`src/rtl/hadamard_pkg.sv`:
```
`default_nettype none
// ============================================================================
// Module      : hadamard_pkg
// Description : Shared definitions for the hadamard4_arb block. Holds the
//               datapath depth, the controller state encoding and the
//               round-robin search helper used by the arbiter.
// Revision    : 1.0 - initial release
// ============================================================================
package hadamard_pkg;

    // Number of enabled datapath cycles per transaction (ST1 + ST2).
    localparam int DP_LATENCY = 2;

    // Widest requester vector the round-robin helper searches.
    localparam int RR_MAX = 8;

    typedef enum logic [1:0] {
        IDLE   = 2'd0,
        ST1    = 2'd1,
        ST2    = 2'd2,
        RESULT = 2'd3
    } state_t;

    typedef struct packed {
        logic       found;
        logic [2:0] idx;
    } rr_pick_t;

    // First set bit of valid, searching from ptr upward and wrapping at nreq.
    // Bits at or above nreq are never considered.
    function automatic rr_pick_t rr_pick(
        input logic [RR_MAX-1:0] valid,
        input logic [2:0]        ptr,
        input int                nreq
    );
        rr_pick_t r;
        int       cand;
        r.found = 1'b0;
        r.idx   = 3'd0;
        for (int k = 0; k < RR_MAX; k++) begin
            if (k < nreq) begin
                cand = (int'(ptr) + k) % nreq;
                if (!r.found && valid[cand]) begin
                    r.found = 1'b1;
                    r.idx   = 3'(cand);
                end
            end
        end
        return r;
    endfunction

endpackage
`default_nettype wire

```
`src/rtl/hadamard4_dp.sv`:
```
`default_nettype none
// ============================================================================
// Module      : hadamard4_dp
// Description : Two-stage 4-point Hadamard adder/subtractor pipeline.
//               Both stages load only while dp_en is high; with dp_en low
//               the outputs hold. No reset: contents are meaningful only
//               after two enabled cycles.
// Ports       : clk   - clock, rising edge
//               dp_en - stage load enable
//               x     - four signed DW-bit samples, xk at [k*DW +: DW]
//               y     - four signed DW+2-bit results, yk at [k*(DW+2) +: DW+2]
// Revision    : 1.0 - initial release
// ============================================================================
module hadamard4_dp #(
    parameter int DW = 8
) (
    input  logic                clk,
    input  logic                dp_en,
    input  logic [4*DW-1:0]     x,
    output logic [4*(DW+2)-1:0] y
);

    logic signed [DW-1:0] w_x  [4];
    logic signed [DW:0]   w_xe [4];
    logic signed [DW:0]   r_a  [4];
    logic signed [DW+1:0] w_ae [4];
    logic signed [DW+1:0] r_y  [4];

    // Each stage grows by one bit, so sign extension before the add makes
    // overflow impossible.
    for (genvar k = 0; k < 4; k++) begin : g_lane
        assign w_x[k]  = x[k*DW +: DW];
        assign w_xe[k] = {w_x[k][DW-1], w_x[k]};
        assign w_ae[k] = {r_a[k][DW], r_a[k]};
        assign y[k*(DW+2) +: DW+2] = r_y[k];
    end

    // Both stages share one enable: in the first enabled cycle stage 2 loads
    // stale data, in the second stage 1 reloads the same (unchanged) input
    // while stage 2 captures the correct result.
    always_ff @(posedge clk) begin
        if (dp_en) begin
            r_a[0] <= w_xe[0] + w_xe[1];
            r_a[1] <= w_xe[2] + w_xe[3];
            r_a[2] <= w_xe[0] - w_xe[1];
            r_a[3] <= w_xe[2] - w_xe[3];
            r_y[0] <= w_ae[0] + w_ae[1];
            r_y[1] <= w_ae[2] + w_ae[3];
            r_y[2] <= w_ae[0] - w_ae[1];
            r_y[3] <= w_ae[2] - w_ae[3];
        end
    end

endmodule
`default_nettype wire

```
`src/rtl/hadamard4_arb.sv`:
```
`default_nettype none
// ============================================================================
// Module      : hadamard4_arb
// Description : Round-robin scheduler sharing one two-stage 4-point Hadamard
//               datapath among NREQ requesters. One transaction in flight.
// Ports       : clk, rst  - clock (rising), asynchronous active-high reset
//               req_valid - per-requester vector valid
//               req_ready - per-requester accept, one-hot or zero
//               req_data  - requester i at [i*4*DW +: 4*DW]
//               out_valid - result valid, out_ready - consumer accept
//               out_tag   - index of the requester owning the result
//               out_y     - four signed DW+2-bit results
//               busy      - high whenever the controller is not idle
// Revision    : 1.0 - initial release
// ============================================================================
module hadamard4_arb
    import hadamard_pkg::*;
#(
    parameter int NREQ = 2,
    parameter int DW   = 8,
    parameter int TW   = 1
) (
    input  logic                   clk,
    input  logic                   rst,
    input  logic [NREQ-1:0]        req_valid,
    output logic [NREQ-1:0]        req_ready,
    input  logic [NREQ*4*DW-1:0]   req_data,
    output logic                   out_valid,
    input  logic                   out_ready,
    output logic [TW-1:0]          out_tag,
    output logic [4*(DW+2)-1:0]    out_y,
    output logic                   busy
);

    state_t            r_state;
    state_t            w_state_nxt;
    logic [TW-1:0]     r_rr_ptr;
    logic [TW-1:0]     r_tag;
    logic [4*DW-1:0]   r_xreg;
    logic [RR_MAX-1:0] w_valid_ext;
    rr_pick_t          w_pick;
    logic              w_hs;
    logic              w_dp_en;
    logic [2:0]        w_ptr_nxt;
    logic [4*DW-1:0]   w_sel_data;

    // ------------------------------------------------------------------
    // Arbiter
    // ------------------------------------------------------------------
    always_comb begin
        w_valid_ext = '0;
        w_valid_ext[NREQ-1:0] = req_valid;
    end

    assign w_pick = rr_pick(w_valid_ext, 3'(r_rr_ptr), NREQ);

    // A grant in IDLE is always a handshake: ready is only raised for a
    // requester that is currently valid.
    assign w_hs = (r_state == IDLE) && w_pick.found;

    assign w_ptr_nxt = (w_pick.idx == 3'(NREQ-1)) ? 3'd0 : w_pick.idx + 3'd1;

    // rst gates ready so no requester sees an accept while reset is held,
    // even though the state register already reads IDLE.
    always_comb begin
        req_ready = '0;
        for (int i = 0; i < NREQ; i++) begin
            req_ready[i] = w_hs && !rst && (w_pick.idx == 3'(i));
        end
    end

    always_comb begin
        w_sel_data = '0;
        for (int i = 0; i < NREQ; i++) begin
            if (w_pick.idx == 3'(i)) begin
                w_sel_data = req_data[i*4*DW +: 4*DW];
            end
        end
    end

    always_ff @(posedge clk or posedge rst) begin
        if (rst) begin
            r_rr_ptr <= '0;
            r_tag    <= '0;
            r_xreg   <= '0;
        end else if (w_hs) begin
            r_rr_ptr <= TW'(w_ptr_nxt);
            r_tag    <= TW'(w_pick.idx);
            r_xreg   <= w_sel_data;
        end
    end

    // ------------------------------------------------------------------
    // Controller FSM: ST1 and ST2 are the DP_LATENCY enabled cycles.
    // ------------------------------------------------------------------
    always_ff @(posedge clk or posedge rst) begin
        if (rst) begin
            r_state <= IDLE;
        end else begin
            r_state <= w_state_nxt;
        end
    end

    always_comb begin
        w_state_nxt = r_state;
        w_dp_en     = 1'b0;
        out_valid   = 1'b0;
        case (r_state)
            IDLE: begin
                if (w_hs) begin
                    w_state_nxt = ST1;
                end
            end
            ST1: begin
                w_dp_en     = 1'b1;
                w_state_nxt = ST2;
            end
            ST2: begin
                w_dp_en     = 1'b1;
                w_state_nxt = RESULT;
            end
            RESULT: begin
                out_valid = 1'b1;
                if (out_ready) begin
                    w_state_nxt = IDLE;
                end
            end
            default: begin
                w_state_nxt = IDLE;
            end
        endcase
    end

    assign busy    = (r_state != IDLE);
    assign out_tag = r_tag;

    // ------------------------------------------------------------------
    // Shared datapath
    // ------------------------------------------------------------------
    hadamard4_dp #(
        .DW(DW)
    ) u_dp (
        .clk   (clk),
        .dp_en (w_dp_en),
        .x     (r_xreg),
        .y     (out_y)
    );

endmodule
`default_nettype wire

```
`config.mk`:
```
export PLATFORM = ihp-sg13g2
export DESIGN_NAME = hadamard4_arb
export DESIGN_NICKNAME = d
export VERILOG_FILES = /design/src/rtl/hadamard_pkg.sv /design/src/rtl/hadamard4_dp.sv /design/src/rtl/hadamard4_arb.sv
export SDC_FILE = /design/constraint.sdc
export NUM_CORES = 1
export LEC_CHECK = 0
export ABC_AREA = 1
export BUFFER_PORTS_ARGS = -buffer_cell sg13g2_buf_2
export CAP_MARGIN = 10
export CORE_ASPECT_RATIO = 1.25
export CORE_MARGIN = 17
export CORE_UTILIZATION = 62
export DETAILED_ROUTE_END_ITERATION = 10
export PLACE_DENSITY = 0.87
export SLEW_MARGIN = 20
export SYNTH_ARGS = -nofsm -noshare
export SYNTH_HDL_FRONTEND = slang
export SYNTH_HIERARCHICAL = 1
export SYNTH_SLANG_ARGS = --single-unit
```
`constraint.sdc`:
```
create_clock -name clk -period 3.16 [get_ports clk]
set_input_delay 0.158 -clock clk [delete_from_list [all_inputs] [get_ports clk]]
set_output_delay 0.158 -clock clk [all_outputs]
set_load 0.01 [all_outputs]
```
=== Word level (Yosys, flattened, before mapping) ===
Memories as Yosys holds them, arrays and structs flattened.
Cells that the tools add are included.

* Memories: 2
* Input port bits: 69
* Bits in read-only memories: 0
* Register bits after elaboration: 36
* Latch bits: 0
* Output and inout bits: 45
* Memory bits (writable): 76
* Word-level logic and storage cells: 54

* $add $sub $neg: 10
* Reductions and logical operators: 12
* Multiply operators: 0
* Shifts and indexed selects: 0
* Mux-type cells: 17
* Bitwise operators: 1
* Magnitude comparators: 2
* Equal/unequal tests: 6
* Divide/modulo/power cells: 0

{| class="wikitable"
|+ Memory list
! name !! depth !! width !! rd ports !! clocked after memory_dff !! write ports !! RTL line !! RTL
|-
| u_dp.r_y || 4 || 10 || 4 || 0 || 4 || hadamard4_dp.sv:27 || <nowiki>logic signed [DW+1:0] r_y [4];</nowiki>
|-
| u_dp.r_a || 4 || 9 || 4 || 0 || 4 || hadamard4_dp.sv:25 || <nowiki>logic signed [DW:0] r_a [4];</nowiki>
|}

{| class="wikitable"
|+ Operators by type and width
! operator !! count
|-
| two-way mux 32 bit || 2
|-
| adder 9 x 9 -> 10 bit || 2
|-
| subtractor 9 x 9 -> 10 bit || 2
|-
| adder 8 x 8 -> 9 bit || 2
|-
| subtractor 8 x 8 -> 9 bit || 2
|-
| two-way mux 1 bit || 9
|-
| two-way mux 4 bit || 2
|-
| one-hot mux 2 bit (4 select lines) || 1
|-
| logical AND 1 bit || 5
|-
| < comparator 2 x 5 -> 1 bit (second input constant) || 1
|-
| == test 2 bit (second input constant) || 2
|-
| < comparator 1 x 4 -> 1 bit (second input constant) || 1
|-
| two-way mux 2 bit || 2
|-
| != test 2 bit (second input constant) || 2
|-
| == test 3 x 1 -> 1 bit (second input constant) || 1
|-
| logical NOT 3 bit || 1
|-
| adder 1 bit (second input constant) || 2
|-
| binary-select mux 1 bit (select 2 bit) || 1
|-
| == test 2 x 1 -> 1 bit (second input constant) || 1
|-
| logical NOT 1 bit || 2
|-
| logical NOT 2 bit || 1
|-
| AND reduction 2 bit || 1
|-
| nonzero test 2 bit || 1
|-
| OR reduction 2 bit || 1
|-
| AND 1 bit (first input constant) || 1
|}

=== Logic depth before layout (Yosys ltp) ===
Gate-level depths: netlist of the first run.

* Depth in word-level cells: 10
* Gate-level depth with buffers: 19

=== Cells and area by module ===
The synthesis of the first run kept the hierarchy.

{| class="wikitable"
|+ By module, submodules not included
! module !! area an instance (um^2) !! cells an instance !! times used
|-
| hadamard4_dp || 8160.9 || 567 || 1
|-
| hadamard4_arb || 3661.5 || 209 || 1
|}

=== Worst setup path before layout of the first run ===
OpenSTA, ideal clock, no wires.

* Path kind: reg-to-reg
* Start point: register r_xreg[25]
* End point: memory u_dp/r_a[1][7] (netlist bit)
* Slack: 1840 ps
* Arrival: 1203 ps
* Library setup time: 117 ps
* Clock period less this slack: 1320 ps
* Stages on the path, launching flop included: 18
* Path through: dfrbpq_1 > xor2_1 > nand2_2 > o21ai_1 > nand2_1 > o21ai_1 > nand2_2 > o21ai_1 > nand2_2 > nand2_2 > nand2_2 > nand2_2 > nand2_2 > nand2_1 > nand2_1 > nand2_1 > nand2_2 > nand2_2

{| class="wikitable"
|+ RTL lines
! element !! RTL line !! RTL
|-
| from (decl) || hadamard4_arb.sv:39 || <nowiki>logic [4*DW-1:0] r_xreg;</nowiki>
|-
| from (signal assigned) || hadamard4_arb.sv:89 || <nowiki>r_xreg <= w_sel_data;</nowiki>
|-
| to (decl) || hadamard4_dp.sv:25 ||
|}

==> out/qor.log, run 1 <==
qor: run.cap_violations 0
qor: synth.postSynthCellCount 776
qor: synth.yosys.cell_types.count 28
qor: sta.rsz_0062_raised_after_global_routing false
qor: finish.finish.net_count 1,064
qor: die.dieWidth 158 um
qor: routing.number_of_vias_per_cell_after_detailed_routing 5.35
qor: sta.timing.final.max_slew_violations 0
qor: synth.ys_ff_latch 107
qor: worst_setup_path.worstPathMaxFanout 8
qor: finish.area_growth_syn_to_fin 17.8%
qor: routing.drt_metal2_wl 10,600 um
qor: finish.layout_commonest_cell sg13g2_nand2_2
qor: status.outcome finished, violations left
qor: sta.worst_pin_slew 0.298 ns
qor: routing.metal4_wirelength 562 um
qor: placement.dp_hpwl 16,200 um
qor: placement.place.port_buffers 113
qor: synth.synth.avg_cell_area 15.2 um^2
qor: routing.metal3_length 8650 um
qor: die.ioPinCount 114
qor: sta.timing_hold_violations_final 0
qor: die.start_util 63.6%
qor: placement.gp_routability_congestion 0.578
qor: routing.drt_first_pass_iters 4
qor: finish.final_layout_size_suffix_gt1_share 26.2%
qor: cts.clock_tree_from_tritoncts built
qor: die.core_footprint 0.0186 mm^2
qor: worst_setup_path.worst-endpoint-required 3.33 ns
qor: cts.worstSkewPairLatency 0.30 ns
qor: cts.cts.htree.levels 4
qor: synth.synth_warnings 4
qor: worst_setup_path.setup_crit_end_kind flip-flop
qor: sta.timing.final.crit_period 1.73 ns
qor: cts.cts_clk_pin_slew_worst_paths 0.03 ns
qor: routing.drt_wl_total 19,800 um
qor: global_route.grt_first_pass_wirelength 32,000 um
qor: worst_setup_path.arrival 1.90 ns
qor: cts.clkSinkCount 107
qor: global_route.first_global_vias 5,448
qor: placement.detailedPlace.worstSlack 1.43 ns
qor: global_route.antenna_found_initial 0
qor: cts.cts_inserted_buffers 17
qor: sta.post-route-period-util 54.7%
qor: sta.setup_violations 0
qor: worst_setup_path.worst_setup_path_category flip-flop to flip-flop
qor: cts.clock_path_buffers 2
qor: sta.max_freq 579 MHz
qor: cts.ctsHoldBuffers 0
qor: routing.antenna_nets_post_route 0
qor: die.dieArea 0.0297 mm^2
qor: cts.clock_tree.root_cell sg13g2_buf_8
qor: sta.number_of_max_fanout_violations_in_the_final_report 1
qor: synth.synth-seq-area-share 44.3%
qor: routing.post-route-drc-count 0
qor: cts.post_cts_setup_buffer_count 0
qor: routing.drt_iter0_drc 235
qor: die.rows 40
qor: cts.cts_resized 0
qor: die.floorplan.die.height 188 um
qor: routing.wire_per_inst 19.9 um
qor: finish.fillCellCount 846
qor: global_route.globalRouteTotalUtil 9.14%
qor: hold_path.hp_class input pin to flip-flop
qor: finish.final_cell_mix sg13g2_nand2_2, sg13g2_buf_2, sg13g2_dfrbpq_1, sg13g2_nand3_1, sg13g2_inv_1
qor: finish.inserted_diodes 0
qor: synth.syn_area 0.0118 mm^2
qor: global_route.grt.overflow.total 0
qor: sta.hold_ws 0.0511 ns
qor: routing.topRoutingLayerUsed Metal4
qor: worst_setup_path.crit_path_start_kind flip-flop
qor: sta.totalNegativeSetupSlack 0 ns
qor: die.tap_cells 0
qor: sta.postLayoutSetupSlackWorst 1.43 ns
qor: routing.routed-via-count 5,335
qor: global_route.grt_start_max_net_pins 17
qor: sta.tightest_slew_margin_relative_to_the_limit 88.1%
qor: sta.clock_skew 0.00617 ns
qor: status.failing_checks fanout limit
==> synth_stat cells (all sizes together) <==
| cell type | number | area share, % |
|---|---|---|
| a21o | 2 | 0.21 |
| a21oi | 56 | 4.3 |
| a22oi | 8 | 0.73 |
| buf | 39 | 5.2 |
| dfrbpq | 107 | 44 |
| inv | 73 | 3.5 |
| nand2 | 185 | 15 |
| nand2b | 23 | 1.8 |
| nand3 | 80 | 6.1 |
| nand4 | 32 | 2.9 |
| nor2 | 59 | 3.9 |
| nor2b | 6 | 0.61 |
| nor3 | 2 | 0.15 |
| o21ai | 30 | 2.3 |
| tiehi | 1 | 0.061 |
| xnor2 | 54 | 6.6 |
| xor2 | 19 | 2.3 |
==> stage by stage <==
stage               area, um^2  instances  util (%)
floorplan                12300        846         -
global placement         13200        976      70.8
detailed placement       13200        976      70.8
CTS                      13900        998      75.0
global route             13900        998      75.0
finish                   13900        998      75.0
==> registers in the layout, summed over array words and instances (netlist names) <==
name / count
r_rr_ptr: 1
u_dp/r_y: 37
r_xreg: 32
out_tag: 1
r_state: 2
u_dp/r_a: 34
==> cell families after synthesis <==
family	after synthesis	share of synthesized area, %
buffers and inverters	112	8.70
AO/OA/AOI/OAI	96	7.55
flip-flops	107	44.3
AND/OR/NAND/NOR	387	30.4
other	1	0.0614
XOR/XNOR	73	8.96
==> path summary, 6_finish.rpt <==
path                                start        endpoint  slack (ns)  depth (start not counted)
max                            r_state[0]  u_dp/r_y[1][5]        1.43                         10
min                          req_data[18]      r_xreg[18]        0.05                          3
max reg2reg                    r_state[0]  u_dp/r_y[1][5]        1.43                         10
min reg2reg                u_dp/r_y[2][1]  u_dp/r_y[2][1]        0.29                          2
max in group asynchronous             rst      r_xreg[28]        2.47                          4
min in group asynchronous             rst       r_xreg[5]        0.20                          2
==> final cells by class <==
| cell class | count | area [um^2] | share of cell area (%) |
|---|---|---|---|
| Inverter | 73 | 417 | 3.00 |
| Sequential cell | 107 | 5240 | 37.6 |
| Clock buffer | 17 | 749 | 5.38 |
| Tie cell | 71 | 515 | 3.70 |
| Multi-Input combinational cell | 556 | 5540 | 39.8 |
| Clock inverter | 5 | 27.2 | 0.195 |
| Timing Repair Buffer | 169 | 1430 | 10.3 |
==> worst max-delay path: stages, from the launching register on <==
cell and delay [ns]:
sg13g2_dfrbpq_1 0.20, sg13g2_nand2_1 0.05, sg13g2_inv_1 0.07, sg13g2_nor2_1 0.25, sg13g2_buf_1 0.22, sg13g2_buf_1 0.15
sg13g2_buf_1 0.17, sg13g2_buf_1 0.18, sg13g2_buf_1 0.18, sg13g2_nor2_1 0.07, sg13g2_a21oi_1 0.06
==> routing by layer <==
layer   up-vias  track usage [%]
Metal5        -                0
Metal3       95             14.4
Metal2     2272             22.7
Metal1     2968                -
Metal4        0            0.148
Power of run 1 is not shown: default switching activity piles up to over one toggle a cycle in this logic, so the estimate is an artifact.
==> inputs of run 2 (changes only) <==
Settings changed: CORE_UTILIZATION 62 to 52, PLACE_DENSITY 0.87 to 0.77.
Clock period 3.16 ns to 1.4 ns, I/O delays scaled along.
==> run 2 against run 1 <==
Against the previous run:
- the run ends with fanout limit, setup timing unresolved
- routed wire length rose by 25%
- via count increased by 16%
- register-to-register slack got worse by 1.5 ns
- hold slack improved by 0.0011 ns
==> out/qor.log, run 2 (synthesis results as in run 1) <==
qor: sta.clock_skew 0.00746 ns [+0.00129 ns]
qor: die.dieArea 0.0342 mm^2 [+15%]
qor: sta.timing.final.max_slew_violations 0 [unchanged]
qor: routing.number_of_vias_per_cell_after_detailed_routing 5.40 [+0.93%]
qor: placement.dpl_cell_area 0.0134 mm^2 [+1.8%]
qor: worst_setup_path.reg2regPathDepth 18 [+8]
qor: routing.routed-via-count 6,178 [+16%]
qor: routing.drt_first_pass_iters 4 [unchanged]
qor: cts.clock_path_buffers 2 [unchanged]
qor: sta.postLayoutSetupSlackWorst -0.0239 ns [-1.46 ns]
qor: die.tap_cells 0 [unchanged]
qor: worst_setup_path.crit_path_start_kind flip-flop
qor: die.floorplan.die.height 203 um [+7.5%]
qor: finish.largest-register u_dp/r_y
qor: cts.clock_tree_from_tritoncts built
qor: finish.largest_register_ff_count 37 [unchanged]
qor: worst_setup_path.setup_crit_end_kind flip-flop
qor: sta.setup_violations 4 [+4]
qor: worst_setup_path.worst-endpoint-required 1.58 ns [-1.75 ns]
qor: finish.fillCellCount 1,062 [+26%]
qor: sta.worst_pin_slew 0.221 ns [-0.0778 ns]
qor: routing.post-route-drc-count 0 [unchanged]
qor: sta.rsz_0062_raised_after_global_routing true
qor: routing.drt_iter0_drc 453 [+93%]
qor: placement.gp_routability_congestion 0.551 [-4.7%]
qor: sta.timing_hold_violations_final 0 [unchanged]
qor: placement.dp_hpwl 17,400 um [+7.3%]
qor: die.rows 44 [+10%]
qor: hold_path.timing.hold.worst_endpoint r_xreg[9]
qor: worst_setup_path.r2r_start u_dp/r_a[3][1]
qor: worst_setup_path.worst_setup_path_category flip-flop to flip-flop
qor: global_route.grt.overflow.total 0 [unchanged]
qor: sta.max_freq 702 MHz [+21%]
qor: finish.final_cell_mix sg13g2_nand2_2, sg13g2_buf_2, sg13g2_buf_1, sg13g2_dfrbpq_1, sg13g2_nand3_1
qor: worst_setup_path.reg2reg_setup_slack -0.02 ns [-1.46 ns]
qor: status.outcome finished, violations left
qor: global_route.globalRouteTotalUtil 9.61% [+0.46 points]
qor: cts.cts.htree.levels 4 [unchanged]
qor: finish.finalNonFillerCells 1,145 [+15%]
qor: global_route.first_global_vias 5,973 [+9.6%]
qor: sta.tightest_slew_margin_relative_to_the_limit 91.2% [+3.1 points]
qor: sta.number_of_max_fanout_violations_in_the_final_report 1 [unchanged]
qor: finish.final_layout_size_suffix_gt1_share 27.1% [+0.92 points]
qor: routing.drt_wl_total 24,800 um [+25%]
qor: sta.post-route-period-util 102% [+47 points]
qor: placement.place.port_buffers 113 [unchanged]
qor: routing.antenna_nets_post_route 0 [unchanged]
qor: die.start_util 52.9% [-11 points]
qor: routing.wire_per_inst 21.7 um [+9.3%]
qor: cts.worstSkewPairLatency 0.30 ns [about the same]
qor: finish.area_growth_syn_to_fin 32.7%
qor: sta.timing.final.crit_period 1.42 ns [-0.304 ns]
qor: run.cap_violations 0 [unchanged]
qor: cts.clkSinkCount 107 [unchanged]
qor: placement.place.detailed.instances 1,005 [+3.0%]
qor: hold_path.hp_class input pin to flip-flop
qor: cts.cts_clk_pin_slew_worst_paths 0.03 ns [about the same]
qor: finish.layout_commonest_cell sg13g2_nand2_2
qor: global_route.grt_first_pass_wirelength 38,100 um [+19%]
qor: cts.clock_tree.root_cell sg13g2_buf_8
qor: finish.finish.net_count 1,211 [+14%]
qor: hold_path.min_from req_data[9]
qor: global_route.grt_start_max_net_pins 17 [unchanged]
qor: global_route.antenna_found_initial 0 [unchanged]
qor: die.dieWidth 169 um [+7.2%]
qor: finish.inserted_diodes 0 [unchanged]
qor: finish.biggestRegsByFlops u_dp/r_y: 37 flops, u_dp/r_a: 34 flops, r_xreg: 32 flops
qor: finish.fin_util 70.2% [-4.8 points]
qor: cts.cts_inserted_buffers 17 [unchanged]
qor: die.ioPinCount 114 [unchanged]
qor: worst_setup_path.arrival 1.61 ns [-0.29 ns]
qor: sta.hold_ws 0.0522 ns [+0.00106 ns]
qor: status.failing_checks fanout limit, setup timing
qor: worst_setup_path.worstPathMaxFanout 3 [-5]
qor: die.core_footprint 0.0224 mm^2 [+20%]
qor: finish.fin_area 0.0157 mm^2 [+13%]
qor: worst_setup_path.rr_endpoint u_dp/r_y[1][8]
qor: hold_path.min_path_cells 3 [unchanged]
run 2: cell types whose count changed in the layout (fill, tap and decap cells not counted), sizes merged:
cell	change
buf	+84
dlygate4sd3	+63
run 2: per-layer routing:
layer / up-vias / GRT usage (%) / routed length, um
Metal4: 3 / 0.379 / 1460
Metal5: - / 0 / 23
Metal2: 2692 / 25.0 / 13300
Metal3: 224 / 14.3 / 10000
Metal1: 3259 / - / -
run 2: critical path, cell delays in order, from the launching register on:
cell and delay [ns]:
sg13g2_dfrbpq_2 0.19, sg13g2_xnor2_1 0.09, sg13g2_buf_2 0.12, sg13g2_nor2_2 0.05, sg13g2_nor2b_2 0.06, sg13g2_nand2_2 0.05, sg13g2_nand3_1 0.07, sg13g2_nand2_2 0.07
sg13g2_nand2_2 0.04, sg13g2_nand2_2 0.06, sg13g2_nand2_2 0.04, sg13g2_nand2_2 0.06, sg13g2_nand2_2 0.05, sg13g2_nand2_2 0.06, sg13g2_nand2_2 0.05, sg13g2_nand3_1 0.12
sg13g2_nand2_2 0.05, sg13g2_nor2_2 0.03, sg13g2_nor2_2 0.04
run 2: cell type report:
class / count / area, um^2 / share of cell area, %
clock buffers: 17 / 749 / 4.78
clock inverters: 5 / 27.2 / 0.173
inverters: 73 / 423 / 2.69
multi-input cells: 556 / 5600 / 35.7
flip-flops and latches: 107 / 5270 / 33.6
tie cells: 71 / 515 / 3.28
repair buffers: 316 / 3110 / 19.8
run 2: how the worst max path moves through the flow:
stage / slack [ns] / end / start / depth (start not counted)
2_1_floorplan: 0.08 / u_dp/r_a[1][7] / r_xreg[25] / 17
3_3_place_gp: 0.01 / u_dp/r_a[3][7] / r_xreg[17] / 17
3_5_place_dp: -0.04 / u_dp/r_y[1][8] / u_dp/r_a[2][1] / 17
4_1_cts: -0.007 / u_dp/r_y[3][8] / u_dp/r_a[3][1] / 18
5_1_grt: -0.11 / u_dp/r_y[1][8] / u_dp/r_a[2][1] / 18
6_report: -0.02 / u_dp/r_y[1][8] / u_dp/r_a[3][1] / 18
run 2: timing repair:
| action | 4_1_cts | 5_1_grt |
|---|---|---|
| setup buffers | 9 | 46 |
| hold buffers | 63 | 0 |
| gates resized for setup | 9 | 31 |
| setup endpoints to repair | 6 | 32 |
| pin swaps | 5 | 25 |
| endpoints found under the hold margin | 33 | 0 |
run 2: through the flow:
step	TNS [ns]	worst slack, ns
detailed placement	-0.119	-0.0357
global placement	0	0.0121
CTS	-0.00721	-0.00721
floorplan	0	0.0796
global route	-1.19	-0.111
finish	-0.0695	-0.0239
Power of run 2 is left out for the same reason.
==> inputs of run 3 (changes only) <==
Settings changed: ABC_AREA 1 to default, CORE_UTILIZATION 52 to 53, PLACE_DENSITY 0.77 to 0.78, RECOVER_POWER from default to 50.
==> run 3 against run 2 <==
Against the previous run:
- the run still ends with fanout limit, setup timing unresolved
- flip-flop and latch count unchanged
- synthesized cell count rose by 6.6%
- first-iteration DRC count increased by 15%
- via count is 24% higher
- non-clock buffer count grew 119
- final cell count increased by 12%
- clock skew decreased by 0.0031 ns
- clock-buffer cell count up 10
==> out/qor.log, run 3 <==
qor: status.outcome finished, violations left
qor: status.failing_checks fanout limit, setup timing
qor: worst_setup_path.cp.buffers_inverters 0 [-1]
qor: routing.wire_per_inst 24.1 um [+11%]
qor: finish.fillCellCount 1,015 [-4.4%]
qor: finish.final_layout_size_suffix_gt1_share 14.6% [-12 points]
qor: global_route.first_global_vias 7,415 [+24%]
qor: die.floorplan.die.height 208 um [+2.8%]
qor: die.dieWidth 173 um [+2.7%]
qor: sta.number_of_max_fanout_violations_in_the_final_report 1 [unchanged]
qor: sta.timing_hold_violations_final 0 [unchanged]
qor: sta.worst_pin_slew 0.342 ns [+0.122 ns]
qor: synth.postSynthCellCount 827 [+6.6%]
qor: sta.post-route-period-util 116% [+14 points]
qor: global_route.globalRouteTotalUtil 11.4% [+1.8 points]
qor: worst_setup_path.worstPathMaxFanout 5 [+2]
qor: cts.clock_path_buffers 2 [unchanged]
qor: worst_setup_path.arrival 1.80 ns [+0.19 ns]
qor: synth.synth.avg_cell_area 15.6 um^2 [+2.2%]
qor: finish.fin_area 0.0175 mm^2 [+12%]
qor: cts.worstSkewPairLatency 0.30 ns [about the same]
qor: worst_setup_path.setup_crit_end_kind flip-flop
qor: sta.timing.final.crit_period 1.62 ns [+0.196 ns]
qor: synth.syn_area 0.0129 mm^2 [+9.0%]
qor: finish.final_cell_mix sg13g2_buf_1, sg13g2_buf_2, sg13g2_dfrbpq_1, sg13g2_o21ai_1, sg13g2_tiehi
qor: global_route.grt_start_max_net_pins 17 [unchanged]
qor: cts.clkSinkCount 107 [unchanged]
qor: synth.post-synth-top-area-cell sg13g2_dfrbpq_1
qor: synth.ys_ff_latch 107 [unchanged]
qor: die.tap_cells 0 [unchanged]
qor: cts.cts.htree.levels 4 [unchanged]
qor: routing.routed-via-count 7,667 [+24%]
qor: die.ioPinCount 114 [unchanged]
qor: sta.postLayoutSetupSlackWorst -0.220 ns [-0.196 ns]
qor: die.core_footprint 0.0236 mm^2 [+5.6%]
qor: synth.synth-seq-area-share 40.7% [-3.6 points]
qor: worst_setup_path.timing.critical_path.mode_cell sg13g2_o21ai_1
qor: die.start_util 54.6% [+1.7 points]
qor: worst_setup_path.crit_family compound AO/OA/AOI/OAI gates
qor: routing.number_of_vias_per_cell_after_detailed_routing 5.97 [+11%]
qor: global_route.grt_first_pass_wirelength 47,800 um [+25%]
qor: placement.gp_routability_congestion 0.543 [-1.6%]
qor: worst_setup_path.critical-path-max-stage-delay 0.21 ns [+0.02 ns]
qor: cts.clock_tree.root_cell sg13g2_buf_8
qor: routing.post-route-drc-count 0 [unchanged]
qor: placement.place.port_buffers 113 [unchanged]
qor: worst_setup_path.timing.critical_path.cells and2_2 -> a221oi_1 -> o21ai_1 -> nand4_1 -> o21ai_1 -> a21oi_2 -> a21o_2 -> xor2_1 -> mux2_1
qor: routing.drt_wl_total 31,000 um [+25%]
qor: sta.rsz_0062_raised_after_global_routing true
qor: worst_setup_path.timing.critical_path.slowest_stage_cell sg13g2_dfrbpq_2
qor: synth.yosys-top-cells-area sg13g2_dfrbpq_1, sg13g2_xnor2_1, sg13g2_o21ai_1
qor: cts.cts_inserted_buffers 17 [unchanged]
qor: sta.max_freq 617 MHz [-12%]
qor: finish.largest-register u_dp/r_y
qor: sta.clock_skew 0.00431 ns [-0.00315 ns]
qor: finish.inserted_diodes 0 [unchanged]
qor: worst_setup_path.worst-endpoint-required 1.58 ns [about the same]
qor: routing.drt_iter0_drc 520 [+15%]
qor: sta.setup_violations 25 [+21]
qor: finish.layout_commonest_cell sg13g2_buf_1
qor: cts.clock_tree_from_tritoncts built
qor: placement.dpl_cell_area 0.0152 mm^2 [+14%]
qor: synth.synth.top_cells.by_count sg13g2_dfrbpq_1, sg13g2_o21ai_1, sg13g2_nand4_1
qor: routing.drt_first_pass_iters 4 [unchanged]
qor: cts.cts_clk_pin_slew_worst_paths 0.03 ns [about the same]
qor: synth.ys.flop_type sg13g2_dfrbpq_1
qor: finish.area_growth_syn_to_fin 35.8%
qor: sta.timing.final.max_slew_violations 0 [unchanged]
qor: finish.largest_register_ff_count 37 [unchanged]
qor: finish.biggestRegsByFlops u_dp/r_y: 37 flops, u_dp/r_a: 34 flops, r_xreg: 32 flops
qor: die.rows 45 [+2.3%]
qor: placement.dp_hpwl 20,600 um [+19%]
qor: worst_setup_path.worst_setup_path_category flip-flop to flip-flop
qor: run.cap_violations 0 [unchanged]
qor: synth.synth_warnings 4 [unchanged]
qor: global_route.antenna_found_initial 0 [unchanged]
qor: sta.tightest_slew_margin_relative_to_the_limit 86.3% [-4.9 points]
qor: global_route.grt.overflow.total 0 [unchanged]
qor: synth.yosysMostFrequentCell sg13g2_dfrbpq_1
qor: die.dieArea 0.0361 mm^2 [+5.6%]
qor: finish.finish.net_count 1,340 [+11%]
qor: hold_path.hp_class input pin to flip-flop
qor: routing.antenna_nets_post_route 0 [unchanged]
qor: synth.synth_top_area_share 40.7% [-3.6 points]
qor: synth.yosys.cell_types.count 38 [+36%]
qor: worst_setup_path.crit_path_start_kind flip-flop
-- run 3: changes by cell type in the layout (fill, tap and decap cells not counted), sizes merged, moves of 32 or more --
| cell | change |
|---|---|
| buf | +127 |
| inv | -45 |
| mux2 | +32 |
| nand2 | -137 |
| nand3 | -39 |
| nand4 | +33 |
| o21ai | +58 |
-- run 3: metrics by stage --
step | utilization, % | instances | hold slack (ns) | worst slack, ns | TNS (ns)
floorplan | - | 897 | 0.178 | -0.131 | -0.386
global placement | 64.4 | 1151 | 0.260 | -0.0932 | -0.881
detailed placement | 64.4 | 1151 | 0.259 | -0.150 | -1.85
CTS | 73.6 | 1273 | 0.0706 | -0.124 | -1.08
global route | 74.2 | 1284 | 0.107 | -0.327 | -5.76
finish | 74.2 | 1284 | 0.119 | -0.220 | -2.50
-- run 3: timing repair --
| action | CTS | global route |
|---|---|---|
| setup endpoints to repair | 26 | 39 |
| gates resized for setup | 23 | 30 |
| setup buffers | 28 | 24 |
| cloned | 0 | 0 |
| endpoints found under the hold margin | 34 | 0 |
| pin swaps | 55 | 52 |
| hold buffers | 65 | 0 |
-- run 3: layer usage --
layer	wire length, um	global-route usage, %	share of wire [%]	up-vias
Metal3	12000	15.3	39	417
Metal1	-	-	-	3804
Metal5	17	0	0.055	-
Metal4	2670	1.04	8.6	6
Metal2	16300	31.4	53	3440
-- run 3: area by class of cell --
cell class / instances / area [um^2] / share of cell area, %
clock inverter: 5 / 27.2 / 0.156
timing repair buffer: 435 / 4050 / 23.1
inverter: 28 / 158 / 0.902
multi-input combinational: 611 / 6670 / 38.1
clock buffer: 27 / 822 / 4.70
tie: 71 / 515 / 2.94
sequential: 107 / 5260 / 30.1
-- run 3: cells by family after synthesis --
group | share of synthesized area (%)
and+or+nand+nor | 21.9
muxes | 4.51
buffers and inverters | 8.49
other | 0.0563
xor gates and xnor gates | 10.0
DFF | 40.7
AOI/OAI and AO/OA | 14.3
-- run 3: final timing paths --
| kind | from | end | slack [ns] | depth (start not counted) |
|---|---|---|---|---|
| min in group asynchronous | rst | r_xreg[1] | 0.25 | 3 |
| hold reg to reg | u_dp/r_y[0][6] | u_dp/r_y[0][6] | 0.29 | 2 |
| max in group asynchronous | rst | r_xreg[31] | 0.85 | 4 |
| setup / recovery | u_dp/r_a[2][0] | u_dp/r_y[0][8] | -0.22 | 9 |
| hold / removal | req_valid[1] | r_xreg[12] | 0.12 | 4 |
| setup reg to reg | u_dp/r_a[2][0] | u_dp/r_y[0][8] | -0.22 | 9 |
-- run 3: worst min-delay path, stage by stage --
cell and delay (ns):
sg13g2_buf_2 0.08, sg13g2_nand2_2 0.09, sg13g2_nand4_1 0.07, sg13g2_nand3_1 0.07
Power of run 3 is left out for the same reason.
